**config.mk**
```make
export PLATFORM = ihp-sg13g2
export DESIGN_NAME = serial_add_ctrl_flat
export DESIGN_NICKNAME = d
export VERILOG_FILES = /design/src/rtl/serial_add_ctrl_pkg.sv /design/src/rtl/serial_add_ctrl_if.sv /design/src/rtl/serial_add_ctrl_rca.sv /design/src/rtl/serial_add_ctrl.sv /design/src/flat_wrapper.sv
export SDC_FILE = /design/constraint.sdc
export NUM_CORES = 1
export LEC_CHECK = 0
export ABC_CLOCK_PERIOD_IN_PS = 1500
export BUFFER_PORTS_ARGS = -buffer_cell sg13g2_buf_2
export CORE_UTILIZATION = 56
export DETAILED_ROUTE_END_ITERATION = 8
export PLACE_DENSITY = 0.86
export RECOVER_POWER = 100
export SYNTH_ARGS = -nofsm -noshare
export SYNTH_HDL_FRONTEND = slang
export SYNTH_SLANG_ARGS = --single-unit
```
**constraint.sdc**
```tcl
create_clock -name clk -period 1.5 [get_ports clk]
set_input_delay 0.15 -clock clk [delete_from_list [all_inputs] [get_ports clk]]
set_output_delay 0.15 -clock clk [all_outputs]
set_load 0.1 [all_outputs]
```
**src/rtl/serial_add_ctrl_pkg.sv**
```systemverilog
// Shared constants for the nibble-serial add/subtract controller:
// FSM state encoding, adder slice width and the index width helper.
package serial_add_ctrl_pkg;

    localparam int NIBBLE_W = 4;

    localparam logic [1:0] ST_IDLE = 2'd0;
    localparam logic [1:0] ST_RUN  = 2'd1;
    localparam logic [1:0] ST_DONE = 2'd2;

    // Nibble index width; a single-nibble operand still needs a 1-bit index.
    function automatic int idx_bits(input int nibbles);
        return (nibbles <= 1) ? 1 : $clog2(nibbles);
    endfunction

endpackage

```
**src/rtl/serial_add_ctrl_if.sv**
```systemverilog
// Request/result bundle between a requesting datapath (master) and the
// nibble-serial add/subtract controller (slave).
interface serial_add_ctrl_if #(
    parameter int NIBBLES = 4
);
    import serial_add_ctrl_pkg::*;

    localparam int W = NIBBLE_W * NIBBLES;

    // Handshake: start is a request level, accepted at any rising edge where the
    // controller is idle (busy=0, done=0); a, b, op and carryin are captured at that
    // edge only. done is a single-cycle result-valid strobe with no back-pressure;
    // sum/carryout/overflow hold their values until the next done.
    logic         start;
    logic         op;
    logic [W-1:0] a;
    logic [W-1:0] b;
    logic         carryin;
    logic         busy;
    logic         done;
    logic [W-1:0] sum;
    logic         carryout;
    logic         overflow;

    modport master (
        output start, op, a, b, carryin,
        input  busy, done, sum, carryout, overflow
    );

    modport slave (
        input  start, op, a, b, carryin,
        output busy, done, sum, carryout, overflow
    );

endinterface

```
**src/rtl/serial_add_ctrl_rca.sv**
```systemverilog
// Shared 4-bit ripple-carry adder slice used one nibble per clock by the
// serial add/subtract controller.
module rippleCarryAdder
    import serial_add_ctrl_pkg::*;
(
    input  logic [NIBBLE_W-1:0] a,
    input  logic [NIBBLE_W-1:0] b,
    input  logic                carryin,
    output logic [NIBBLE_W-1:0] sum,
    output logic                carryout
);

    logic [NIBBLE_W:0] c;

    assign c[0] = carryin;

    for (genvar i = 0; i < NIBBLE_W; i++) begin : g_fa
        assign sum[i]   = a[i] ^ b[i] ^ c[i];
        assign c[i+1]   = (a[i] & b[i]) | (c[i] & (a[i] ^ b[i]));
    end

    assign carryout = c[NIBBLE_W];

endmodule

```
**src/rtl/serial_add_ctrl.sv**
```systemverilog
// Wide add/subtract by time-multiplexing one 4-bit ripple adder, LS nibble first.
// Owns operand capture, the inter-nibble carry, result assembly and overflow.
module serial_add_ctrl
    import serial_add_ctrl_pkg::*;
#(
    parameter int NIBBLES = 4
) (
    input  logic                 clk,
    input  logic                 resetn,
    serial_add_ctrl_if.slave     bus,
    output logic [1:0]           state_o
);

    localparam int IW = idx_bits(NIBBLES);

    typedef logic [NIBBLES-1:0][NIBBLE_W-1:0] word_t;

    logic [1:0]          state_q, state_d;
    word_t               a_q, a_d;
    word_t               b_q, b_d;
    word_t               sum_q, sum_d;
    logic                c_q, c_d;
    logic                co_q, co_d;
    logic                ov_q, ov_d;
    logic [IW-1:0]       idx_q, idx_d;

    logic [NIBBLE_W-1:0] a_nib, b_nib, add_sum;
    logic                add_co;
    logic                last_nib;

    assign last_nib = (idx_q == IW'(NIBBLES - 1));

    // Operand nibble select written as a compare-mux so every NIBBLES value
    // (including non powers of two) indexes only legal nibbles.
    always_comb begin
        a_nib = '0;
        b_nib = '0;
        for (int i = 0; i < NIBBLES; i++) begin
            if (idx_q == IW'(i)) begin
                a_nib = a_q[i];
                b_nib = b_q[i];
            end
        end
    end

    rippleCarryAdder u_rca (
        .a        (a_nib),
        .b        (b_nib),
        .carryin  (c_q),
        .sum      (add_sum),
        .carryout (add_co)
    );

    always_comb begin
        state_d = state_q;
        a_d     = a_q;
        b_d     = b_q;
        sum_d   = sum_q;
        c_d     = c_q;
        co_d    = co_q;
        ov_d    = ov_q;
        idx_d   = idx_q;
        case (state_q)
            ST_IDLE: begin
                if (bus.start) begin
                    // Subtract is a + ~b + 1, so B is stored inverted and C preset.
                    a_d     = bus.a;
                    b_d     = bus.op ? ~bus.b : bus.b;
                    c_d     = bus.op ? 1'b1 : bus.carryin;
                    idx_d   = '0;
                    state_d = ST_RUN;
                end
            end
            ST_RUN: begin
                for (int i = 0; i < NIBBLES; i++) begin
                    if (idx_q == IW'(i)) sum_d[i] = add_sum;
                end
                c_d = add_co;
                if (last_nib) begin
                    // Flags are latched with the top nibble so they are valid during done.
                    co_d    = add_co;
                    ov_d    = (a_q[NIBBLES-1][NIBBLE_W-1] == b_q[NIBBLES-1][NIBBLE_W-1]) &&
                              (add_sum[NIBBLE_W-1] != a_q[NIBBLES-1][NIBBLE_W-1]);
                    state_d = ST_DONE;
                end else begin
                    idx_d = idx_q + 1'b1;
                end
            end
            ST_DONE: state_d = ST_IDLE;
            default: state_d = ST_IDLE;
        endcase
    end

    always_ff @(posedge clk) begin
        if (!resetn) begin
            state_q <= ST_IDLE;
            a_q     <= '0;
            b_q     <= '0;
            sum_q   <= '0;
            c_q     <= 1'b0;
            co_q    <= 1'b0;
            ov_q    <= 1'b0;
            idx_q   <= '0;
        end else begin
            state_q <= state_d;
            a_q     <= a_d;
            b_q     <= b_d;
            sum_q   <= sum_d;
            c_q     <= c_d;
            co_q    <= co_d;
            ov_q    <= ov_d;
            idx_q   <= idx_d;
        end
    end

    assign bus.busy     = (state_q == ST_RUN);
    assign bus.done     = (state_q == ST_DONE);
    assign bus.sum      = sum_q;
    assign bus.carryout = co_q;
    assign bus.overflow = ov_q;
    assign state_o      = state_q;

endmodule

```
**src/flat_wrapper.sv**
```systemverilog
// flat-port wrapper written by rule: the top's interface ports become plain ports
module serial_add_ctrl_flat import serial_add_ctrl_pkg::*;
#(
    parameter int NIBBLES = 4
)
  (clk, resetn, state_o, bus_start, bus_op, bus_a, bus_b, bus_carryin, bus_busy, bus_done, bus_sum, bus_carryout, bus_overflow);
  serial_add_ctrl_if #(.NIBBLES(NIBBLES)) bus_i ();
  input  logic clk;
  input  logic resetn;
  output logic [1:0] state_o;
  input wire logic [$bits(bus_i.start)-1:0] bus_start;
  input wire logic [$bits(bus_i.op)-1:0] bus_op;
  input wire logic [$bits(bus_i.a)-1:0] bus_a;
  input wire logic [$bits(bus_i.b)-1:0] bus_b;
  input wire logic [$bits(bus_i.carryin)-1:0] bus_carryin;
  output wire logic [$bits(bus_i.busy)-1:0] bus_busy;
  output wire logic [$bits(bus_i.done)-1:0] bus_done;
  output wire logic [$bits(bus_i.sum)-1:0] bus_sum;
  output wire logic [$bits(bus_i.carryout)-1:0] bus_carryout;
  output wire logic [$bits(bus_i.overflow)-1:0] bus_overflow;
  assign bus_i.start = bus_start;
  assign bus_i.op = bus_op;
  assign bus_i.a = bus_a;
  assign bus_i.b = bus_b;
  assign bus_i.carryin = bus_carryin;
  assign bus_busy = bus_i.busy;
  assign bus_done = bus_i.done;
  assign bus_sum = bus_i.sum;
  assign bus_carryout = bus_i.carryout;
  assign bus_overflow = bus_i.overflow;
  serial_add_ctrl #(.NIBBLES(NIBBLES)) u_core (.clk(clk), .resetn(resetn), .bus(bus_i), .state_o(state_o));
endmodule
```
==> results of run 1 <==
## flip-flops by register name, indices dropped and copies added (netlist names)
signal	count
u_core.bus.overflow	1
u_core.a_q	16
u_core.state_o	2
u_core.bus.sum	16
u_core.idx_q	2
u_core.b_q	16
u_core.bus.carryout	1
u_core.c_q	1
## where the power goes
group          total, W  internal [W]  switching, W
Clock          0.000577      0.000268      0.000309
Sequential      0.00211       0.00208     0.0000334
Combinational  0.000450      0.000174      0.000276
Total           0.00314       0.00252      0.000618
## per-layer routing
| metal | up-vias | global-route usage | part of all wire |
|---|---|---|---|
| Metal5 | - | 0 | 0.0049 |
| Metal3 | 67 | 0.109 | 0.40 |
| Metal1 | 1325 | - | - |
| Metal2 | 1030 | 0.209 | 0.56 |
| Metal4 | 2 | 0.00107 | 0.038 |
## kinds of logic after synthesis
| group | synth area share |
|---|---|
| AO/OA/AOI/OAI | 0.0972 |
| AND/OR/NAND/NOR | 0.224 |
| XOR/XNOR | 0.0625 |
| flip-flops | 0.505 |
| multiplexers | 0.0571 |
| buffers and inverters | 0.0537 |
| other | 0.00136 |
## synthesized netlist by cell type (2+ instances only)
library cell,n,area share
dlygate4sd2_1,2,0.0054
and3_1,2,0.0048
nor3_2,3,0.0092
mux4_1,8,0.057
buf_1,14,0.019
nand2_1,41,0.056
nand2b_1,9,0.015
dfrbpq_1,55,0.50
inv_1,3,0.0031
nand3_1,3,0.0051
and2_1,3,0.0051
xor2_1,17,0.046
nor2_1,50,0.068
nor3_1,17,0.029
nor2b_1,12,0.020
a21oi_1,40,0.068
o21ai_1,13,0.022
buf_16,2,0.017
buf_4,2,0.0054
xnor2_1,6,0.016
## layout by cell type, fill, tap and decap left out, types with 4 or more instances in the layout
master	count
dfrbpq_1	52
nor3_2	4
a21oi_1	40
xor2_1	17
nor2b_1	12
o21ai_1	13
nor3_1	16
buf_4	9
nand2b_1	9
nand2_1	41
tiehi	55
mux4_1	8
xnor2_1	6
buf_2	41
buf_1	58
nor2_1	50
## repair_timing
action	CTS	global route
gates resized for setup	1	6
pin swaps	0	8
setup buffers	0	7
hold buffers	0	0
setup endpoints to repair	5	12
## final cells by class
| cell class | count | area (um2) |
|---|---|---|
| Sequential cell | 55 | 2700 |
| Inverter | 4 | 32.7 |
| Timing Repair Buffer | 94 | 773 |
| Multi-Input combinational cell | 232 | 2360 |
| Clock inverter | 1 | 5.44 |
| Clock buffer | 15 | 174 |
| Fill cell | 448 | 2720 |
| Tie cell | 55 | 399 |
## worst min-delay path, stage by stage
cell and delay [ns]:
buf_2 0.06, nand2_1 0.03, a21oi_1 0.05
## path summary, 6_finish.rpt
| kind | start | to | slack, ns |
|---|---|---|---|
| hold / removal | bus_a[11] | u_core.a_q[11] | 0.08 |
| setup / recovery | u_core.idx_q[0] | u_core.bus.sum[3] | 0.05 |
| hold reg to reg | u_core.a_q[10] | u_core.a_q[10] | 0.31 |
| setup reg to reg | u_core.idx_q[0] | u_core.bus.sum[3] | 0.05 |
## per-stage QoR
step           hold slack [ns]   util
6_report                0.0830  0.703
4_1_cts                 0.0716  0.700
3_3_place_gp             0.287  0.680
3_5_place_dp             0.291  0.680
5_1_grt                 0.0595  0.703
2_1_floorplan            0.235      -
==> run_results.csv, run 1 <==
group,metric,value,unit
clock_network,clockBufferDepth,2,
cells_and_area,nets,488,
run_status,status,"completed",
critical_path,crit_path_max_incr_delay,0.27,ns
synth,avgSynthCellArea,17.1,um2
timing,rsz0062_at_grt,"yes",
power_and_ir_drop,total_power,0.00314,W
synth,syn_inst,313,
place,pre_cts_slack,0.00202,ns
floorplanning,start_util,0.583,
timing,slew_headroom,0.829,
critical_path,path_class,"reg -> reg",
power_and_ir_drop,ir_drop,0.00373,V
timing,fin_crit_sh,0.969,
drt,routedWlPerCell,20.9,um
grt,grt_max_degree,9,
grt,antenna_found_initial,0,
synth,yosysSeqAreaShare,0.505,
min_path,hold_path.class,"in -> reg",
drt,wirelength,9530,um
place,routabilityCongestion,0.496,
timing,tightest_slew,0.428,ns
critical_path,critPathSlowestCell,"mux4_1",
cells_and_area,design_area,6440,um2
timing,fanout_violations,0,
synth,synthesis.area,5340,um2
drt,wl_metal2,5350,um
floorplanning,core_area,9160,um2
grt,grt_usage,0.0766,
power_and_ir_drop,powerDensity,487,nW/um2
critical_path,critPathLaunchType,"flop",
place,dpl.hpwl,7650,um
synth,ys.flop_type,"dfrbpq_1",
floorplanning,die_h,133,um
timing,fin_crit,1.45,ns
critical_path,cp_common_cell,"o21ai_1",
cells_and_area,diodes,0,
critical_path,crit_path_end_kind,"flop",
drt,vias,2424,
synth,synth_warnings,1,
floorplanning,num_io_pins,59,
run,max_cap_violations,0,
power_and_ir_drop,leakage,198,nW
critical_path,cp.arrival,1.56,ns
drt,metal4RoutedLength,362,um
place,dpl-instance-area,6230,um2
drt,ant_nets,0,
timing,final_hold_viol_count,0,
timing,setup_ws,0.0471,ns
min_path,min_path_cells,3,
place,dp.cells,433,
critical_path,path_depth,8,
clock_network,insertion_delay,0.23,ns
floorplanning,die_x,133,um
clock_network,cts_tree,"done",
grt,grt_pass1_wl,15300,um
grt,first_global_vias,2459,
critical_path,crit_fanout,6,
cells_and_area,final_cells,456,
drt,drc,0,
timing,fin_worst_skew,0.00347,ns
cells_and_area,layout-drive-gt1-share,0.132,
drt,vias_per_cell,5.32,
timing,slew_violations,0,
clock_network,clk_pin_slew,0.05,ns
critical_path,path_buf_inv,2,
grt,grt_overflow,0,
timing,fmax,688,MHz
place,io_buffers,58,
synth,synth_cell_type_count,31,
synth,ys_seq_elements,55,
clock_network,cts-buffers-inserted,9,
critical_path,path_cells,"buf_8 -> mux4_1 -> o21ai_1 -> buf_2 -> nand4_1 -> nand3_1 -> o21ai_1 -> a21oi_1",
critical_path,reg2reg_depth,8,
cells_and_area,areaGrowthSynthToFinish,20.7,%
timing,setup_viol_count_final,0,
drt,dr.pass1.iters,4,
floorplanning,num_rows,25,
clock_network,cts_htree_levels,3,
clock_network,cts-root-buf,"buf_4",
timing,fin_setup_tns,0,ns
floorplanning,nWellTaps,0,
drt,drtIter0Drc,126,
drt,metal3_length,3770,um
clock_network,clock_sinks,55,
critical_path,worstPathRequired,1.60,ns
critical_path,path_delay_family,"compound AO/OA/AOI/OAI gates",
floorplanning,dieArea,17600,um2
No activity file was read; power rests on OpenSTA's default activity.
==> inputs of run 2 (changes only) <==
--- a/config.mk
+++ b/config.mk
@@ -7,9 +7,11 @@
 export LEC_CHECK = 0
 export ABC_CLOCK_PERIOD_IN_PS = 1500
 export BUFFER_PORTS_ARGS = -buffer_cell sg13g2_buf_2
-export CORE_UTILIZATION = 56
+export CAP_MARGIN = 20
+export CORE_UTILIZATION = 30
 export DETAILED_ROUTE_END_ITERATION = 8
-export PLACE_DENSITY = 0.86
+export MAX_ROUTING_LAYER = Metal4
+export PLACE_DENSITY = 0.52
 export RECOVER_POWER = 100
 export SYNTH_ARGS = -nofsm -noshare
 export SYNTH_HDL_FRONTEND = slang
==> run 2 against run 1 <==
Die area increased by 61%. Clock power grew 3.6%. Sequential share of layout area is 0.094 points lower. Utilization fell by 33 points. Worst hold slack got worse by 0.0063 ns. Setup slack improved by 0.021 ns. Maximum frequency rose by 1.5%. Non-clock buffer count unchanged. Largest cell class unchanged.
==> run_results.csv, run 2 (synthesis results as in run 1) <==
group,metric,value,unit
run_status,status,"completed",
timing,setup_viol_count_final,0,
cells_and_area,final_cells,456,
grt,grt_max_degree,9,
place,routabilityCongestion,0.592,
power_and_ir_drop,powerDensity,490,nW/um2
drt,dr.pass1.iters,4,
floorplanning,num_io_pins,59,
timing,fin_worst_skew,0.0152,ns
floorplanning,num_rows,34,
timing,setup_ws,0.0683,ns
cells_and_area,layout-drive-gt1-share,0.125,
place,pre_cts_slack,0.0461,ns
timing,fin_crit,1.43,ns
drt,drtIter0Drc,99,
timing,slew_violations,0,
critical_path,critPathLaunchType,"flop",
timing,tightest_slew,0.437,ns
clock_network,insertion_delay,0.25,ns
timing,fmax,698,MHz
critical_path,reg2reg_to,"u_core.bus.overflow",
floorplanning,die_h,168,um
clock_network,cts-root-buf,"buf_4",
floorplanning,nWellTaps,0,
timing,rsz0062_at_grt,"yes",
grt,grt_overflow,0,
drt,routedWlPerCell,22.0,um
timing,fanout_violations,0,
clock_network,clockBufferDepth,2,
clock_network,cts_htree_levels,3,
run,max_cap_violations,0,
cells_and_area,areaGrowthSynthToFinish,20.9,%
floorplanning,dieArea,28400,um2
min_path,min_from,"bus_a[4]",
cells_and_area,nets,488,
min_path,min_path_cells,3,
power_and_ir_drop,ir_drop,0.00329,V
critical_path,worstPathRequired,1.61,ns
drt,vias_per_cell,5.06,
clock_network,cts_tree,"done",
grt,antenna_found_initial,0,
cells_and_area,fin_util,0.378,
timing,fin_crit_sh,0.954,
drt,wirelength,10000,um
grt,first_global_vias,2580,
floorplanning,die_x,168,um
clock_network,cts-buffers-inserted,9,
critical_path,crit_fanout,7,
place,io_buffers,58,
cells_and_area,final_common_cell,"buf_1",
critical_path,reg2reg_depth,8,
floorplanning,start_util,0.312,
critical_path,r2r-start,"u_core.idx_q[0]",
place,dp.cells,436,
timing,fin_setup_tns,0,ns
cells_and_area,design_area,6460,um2
grt,grt_usage,0.0705,
drt,ant_nets,0,
drt,vias,2308,
cells_and_area,final_cell_mix,"59 x buf_1, 55 x tiehi, 52 x dfrbpq_1, 50 x nor2_1, 41 x nand2_1",
drt,drc,0,
critical_path,crit_path_end_kind,"flop",
timing,final_hold_viol_count,0,
clock_network,clk_pin_slew,0.05,ns
cells_and_area,diodes,0,
clock_network,clock_sinks,55,
critical_path,rrSetupSlack,0.07,ns
min_path,hold_path.class,"in -> reg",
critical_path,cp.arrival,1.55,ns
floorplanning,core_area,17100,um2
place,dpl.hpwl,7990,um
grt,grt_pass1_wl,16100,um
min_path,hold_end,"u_core.a_q[4]",
timing,slew_headroom,0.826,
critical_path,path_class,"reg -> reg",
place,dpl-instance-area,6280,um2
power_and_ir_drop,leakage,679,nW
run 2: critical path, stage by stage (launching register included):
cell and delay, ns:
dfrbpq_2 0.20, buf_8 0.09, mux4_1 0.27, o21ai_1 0.19, buf_1 0.12, nand4_1 0.14, and3_1 0.12, and4_1 0.08
nor3_1 0.09
run 2: power breakdown:
group,switching [W],internal [W],total (W)
Combinational,0.000273,0.000185,0.000458
Clock,0.000329,0.000268,0.000598
Sequential,0.0000339,0.00208,0.00211
run 2: area by class of cell:
| class | instances | area [um2] |
|---|---|---|
| timing repair buffer | 94 | 800 |
| multi-input combinational | 232 | 2350 |
| clock inverter | 1 | 5.44 |
| inverter | 4 | 27.2 |
| tie | 55 | 399 |
| sequential | 55 | 2700 |
| fill | 1132 | 10600 |
| clock buffer | 15 | 174 |
run 2: metal layers:
layer	GRT usage	routed length, um	vias to the layer above
Metal1	-	-	1329
Metal2	0.124	5440	968
Metal3	0.0838	4560	11
Metal4	0	45	0
Metal5	-	0	-
run 2: how the worst max path moves through the flow:
stage | start | end | slack [ns] | cells after the start
floorplan | u_core.state_o[1] | u_core.bus.overflow | 0.02 | 7
global placement | u_core.idx_q[0] | u_core.bus.sum[3] | 0.08 | 8
detailed placement | u_core.idx_q[0] | u_core.bus.sum[3] | 0.05 | 8
CTS | u_core.idx_q[1] | u_core.bus.sum[11] | 0.02 | 7
global route | u_core.idx_q[0] | u_core.bus.sum[15] | -0.01 | 8
finish | u_core.idx_q[0] | u_core.bus.overflow | 0.07 | 8
run 2: timing repair:
action,CTS,global route
resized for setup,0,4
setup buffers,0,4
endpoints found under the setup margin,0,9
hold buffers,0,0
hold endpoints to repair,0,0
run 2: stage by stage:
| stage | power (W) | hold WS, ns |
|---|---|---|
| after global placement | 0.00259 | 0.289 |
| after detailed placement | 0.00260 | 0.293 |
| after global routing | 0.00331 | 0.0457 |
| after floorplan | 0.00246 | 0.235 |
| after CTS | 0.00319 | 0.0610 |
| final | 0.00317 | 0.0767 |
==> inputs of run 3 (changes only) <==
--- a/config.mk
+++ b/config.mk
@@ -13,6 +13,7 @@
 export MAX_ROUTING_LAYER = Metal4
 export PLACE_DENSITY = 0.52
 export RECOVER_POWER = 100
+export REMOVE_ABC_BUFFERS = 1
 export SYNTH_ARGS = -nofsm -noshare
 export SYNTH_HDL_FRONTEND = slang
 export SYNTH_SLANG_ARGS = --single-unit
==> run 3 against run 2 <==
Setup slack gained 0.036 ns. Clock power shrank 7.9%. Critical path type unchanged. Highest routed layer unchanged. Cell area shrank 0.45%. Largest cell class unchanged. Worst hold slack lost 0.0045 ns. Count of clock-buffer cells in the layout shrank 6. Critical path depth shrank 1.
==> run_results.csv, run 3 (synthesis results as in run 1) <==
group,metric,value,unit
run_status,status,"completed",
critical_path,path_class,"reg -> reg",
clock_network,cts_htree_levels,3,
timing,final_hold_viol_count,0,
power_and_ir_drop,leakage,677,nW
cells_and_area,nets,492,
timing,fin_crit,1.40,ns
timing,rsz0062_at_grt,"yes",
critical_path,critPathSlowestCell,"mux4_1",
critical_path,path_cells,"buf_4 -> mux4_1 -> xor2_1 -> nor3_1 -> a21o_1 -> o21ai_1 -> a21oi_1",
critical_path,critPathLaunch,"u_core.idx_q[0]",
timing,fmax,716,MHz
floorplanning,nWellTaps,0,
drt,wirelength,10100,um
clock_network,cts_tree,"done",
critical_path,worstPathRequired,1.61,ns
cells_and_area,nFillCells,1147,
timing,setup_viol_count_final,0,
run,max_cap_violations,0,
power_and_ir_drop,ir_drop,0.00490,V
cells_and_area,final_common_cell,"tiehi",
critical_path,critPathLaunchType,"flop",
critical_path,path_buf_inv,1,
clock_network,cts-root-buf,"buf_4",
clock_network,clk_pin_slew,0.05,ns
place,routabilityCongestion,0.593,
drt,dr.pass1.iters,4,
floorplanning,num_rows,34,
grt,grt_usage,0.0697,
cells_and_area,seq_area,2700,um2
cells_and_area,final_cell_mix,"55 x tiehi, 54 x buf_1, 53 x dfrbpq_1, 50 x nor2_1",
grt,antenna_found_initial,0,
clock_network,cts-buffers-inserted,9,
critical_path,crit_path_end_kind,"flop",
grt,grt_overflow,0,
drt,drtIter0Drc,86,
timing,fin_worst_skew,0.00581,ns
grt,first_global_vias,2559,
min_path,min_from,"bus_a[13]",
place,io_buffers,58,
timing,fanout_violations,0,
critical_path,crit_fanout,5,
grt,grt_pass1_wl,16000,um
drt,vias,2304,
grt,grt_max_degree,9,
floorplanning,num_io_pins,59,
drt,drc,0,
clock_network,clockBufferDepth,2,
min_path,hold_path.class,"in -> reg",
critical_path,cp.arrival,1.51,ns
cells_and_area,diodes,0,
timing,hold_slack,0.0722,ns
timing,fin_setup_tns,0,ns
critical_path,r2r-start,"u_core.idx_q[0]",
timing,tightest_slew,0.426,ns
timing,slew_violations,0,
floorplanning,dieArea,28400,um2
drt,ant_nets,0,
floorplanning,die_x,168,um
critical_path,crit_path_max_incr_delay,0.28,ns
cells_and_area,layout-drive-gt1-share,0.130,
timing,fin_crit_sh,0.931,
clock_network,clock_sinks,55,
floorplanning,die_h,168,um
place,dpl.hpwl,8070,um
power_and_ir_drop,powerDensity,484,nW/um2
cells_and_area,multi_input_area,2350,um2
cells_and_area,final_cells,454,
drt,routedWlPerCell,22.4,um
drt,vias_per_cell,5.07,
clock_network,insertion_delay,0.24,ns
cells_and_area,areaGrowthSynthToFinish,20.4,%
cells_and_area,fin_util,0.376,
floorplanning,core_area,17100,um2
place,dp.cells,438,
floorplanning,start_util,0.312,
timing,slew_headroom,0.830,
critical_path,path_delay_family,"compound AO/OA/AOI/OAI gates",
run 3: cell count changes in the layout (fill, tap and decap cells not counted):
cell / change
buf_1: -5
buf_2: +3
buf_4: +2
buf_8: -2
dfrbpq_1: +1
dfrbpq_2: -1
run 3: metal layers:
| metal | part of all wire | wire, um | track usage | vias up |
|---|---|---|---|---|
| Metal5 | 0 | 0 | - | - |
| Metal1 | - | - | - | 1321 |
| Metal4 | 0.0046 | 47 | 0 | 0 |
| Metal3 | 0.46 | 4720 | 0.0850 | 12 |
| Metal2 | 0.53 | 5390 | 0.119 | 971 |
run 3: worst reg2reg max path: cells and delay by family, from the launching register on:
kind | cells | stage delay [ns]
AOI/OAI and AO/OA | 3 | 0.34
muxes | 1 | 0.28
DFF | 1 | 0.20
xor gates and xnor gates | 1 | 0.17
and+or+nand+nor | 1 | 0.17
buffers and inverters | 1 | 0.11
run 3: where the power goes:
part           internal (W)  total [W]  switching, W
clock              0.000224   0.000551      0.000326
sequential          0.00208    0.00211     0.0000306
combinational      0.000179   0.000452      0.000273
total               0.00248    0.00311      0.000630
run 3: cell type report:
type	instances	area share
Clock inverter	1	0.000847
Sequential cell	55	0.420
Timing Repair Buffer	98	0.127
Tie cell	55	0.0621
Inverter	4	0.00423
Multi-Input combinational cell	232	0.366
Clock buffer	9	0.0203
run 3: final timing paths:
kind                   endpoint  slack (ns)  depth (start not counted)
max          u_core.bus.sum[11]        0.10                          7
min              u_core.a_q[13]        0.07                          3
max reg2reg  u_core.bus.sum[11]        0.10                          7
min reg2reg       u_core.a_q[0]        0.30                          2
run 3: timing repair:
item	CTS	global route
gates resized for setup	0	3
setup buffers	0	6
endpoints found under the hold margin	0	0
endpoints found under the setup margin	0	13
hold buffers	0	0
run 3: through the flow:
step	power, W	worst slack [ns]	area [um2]
CTS	0.00312	0.00234	6410
floorplan	0.00243	-0.356	5470
finish	0.00311	0.104	6430
global placement	0.00257	0.0588	6270
detailed placement	0.00258	0.0199	6270
global route	0.00324	-0.0131	6430
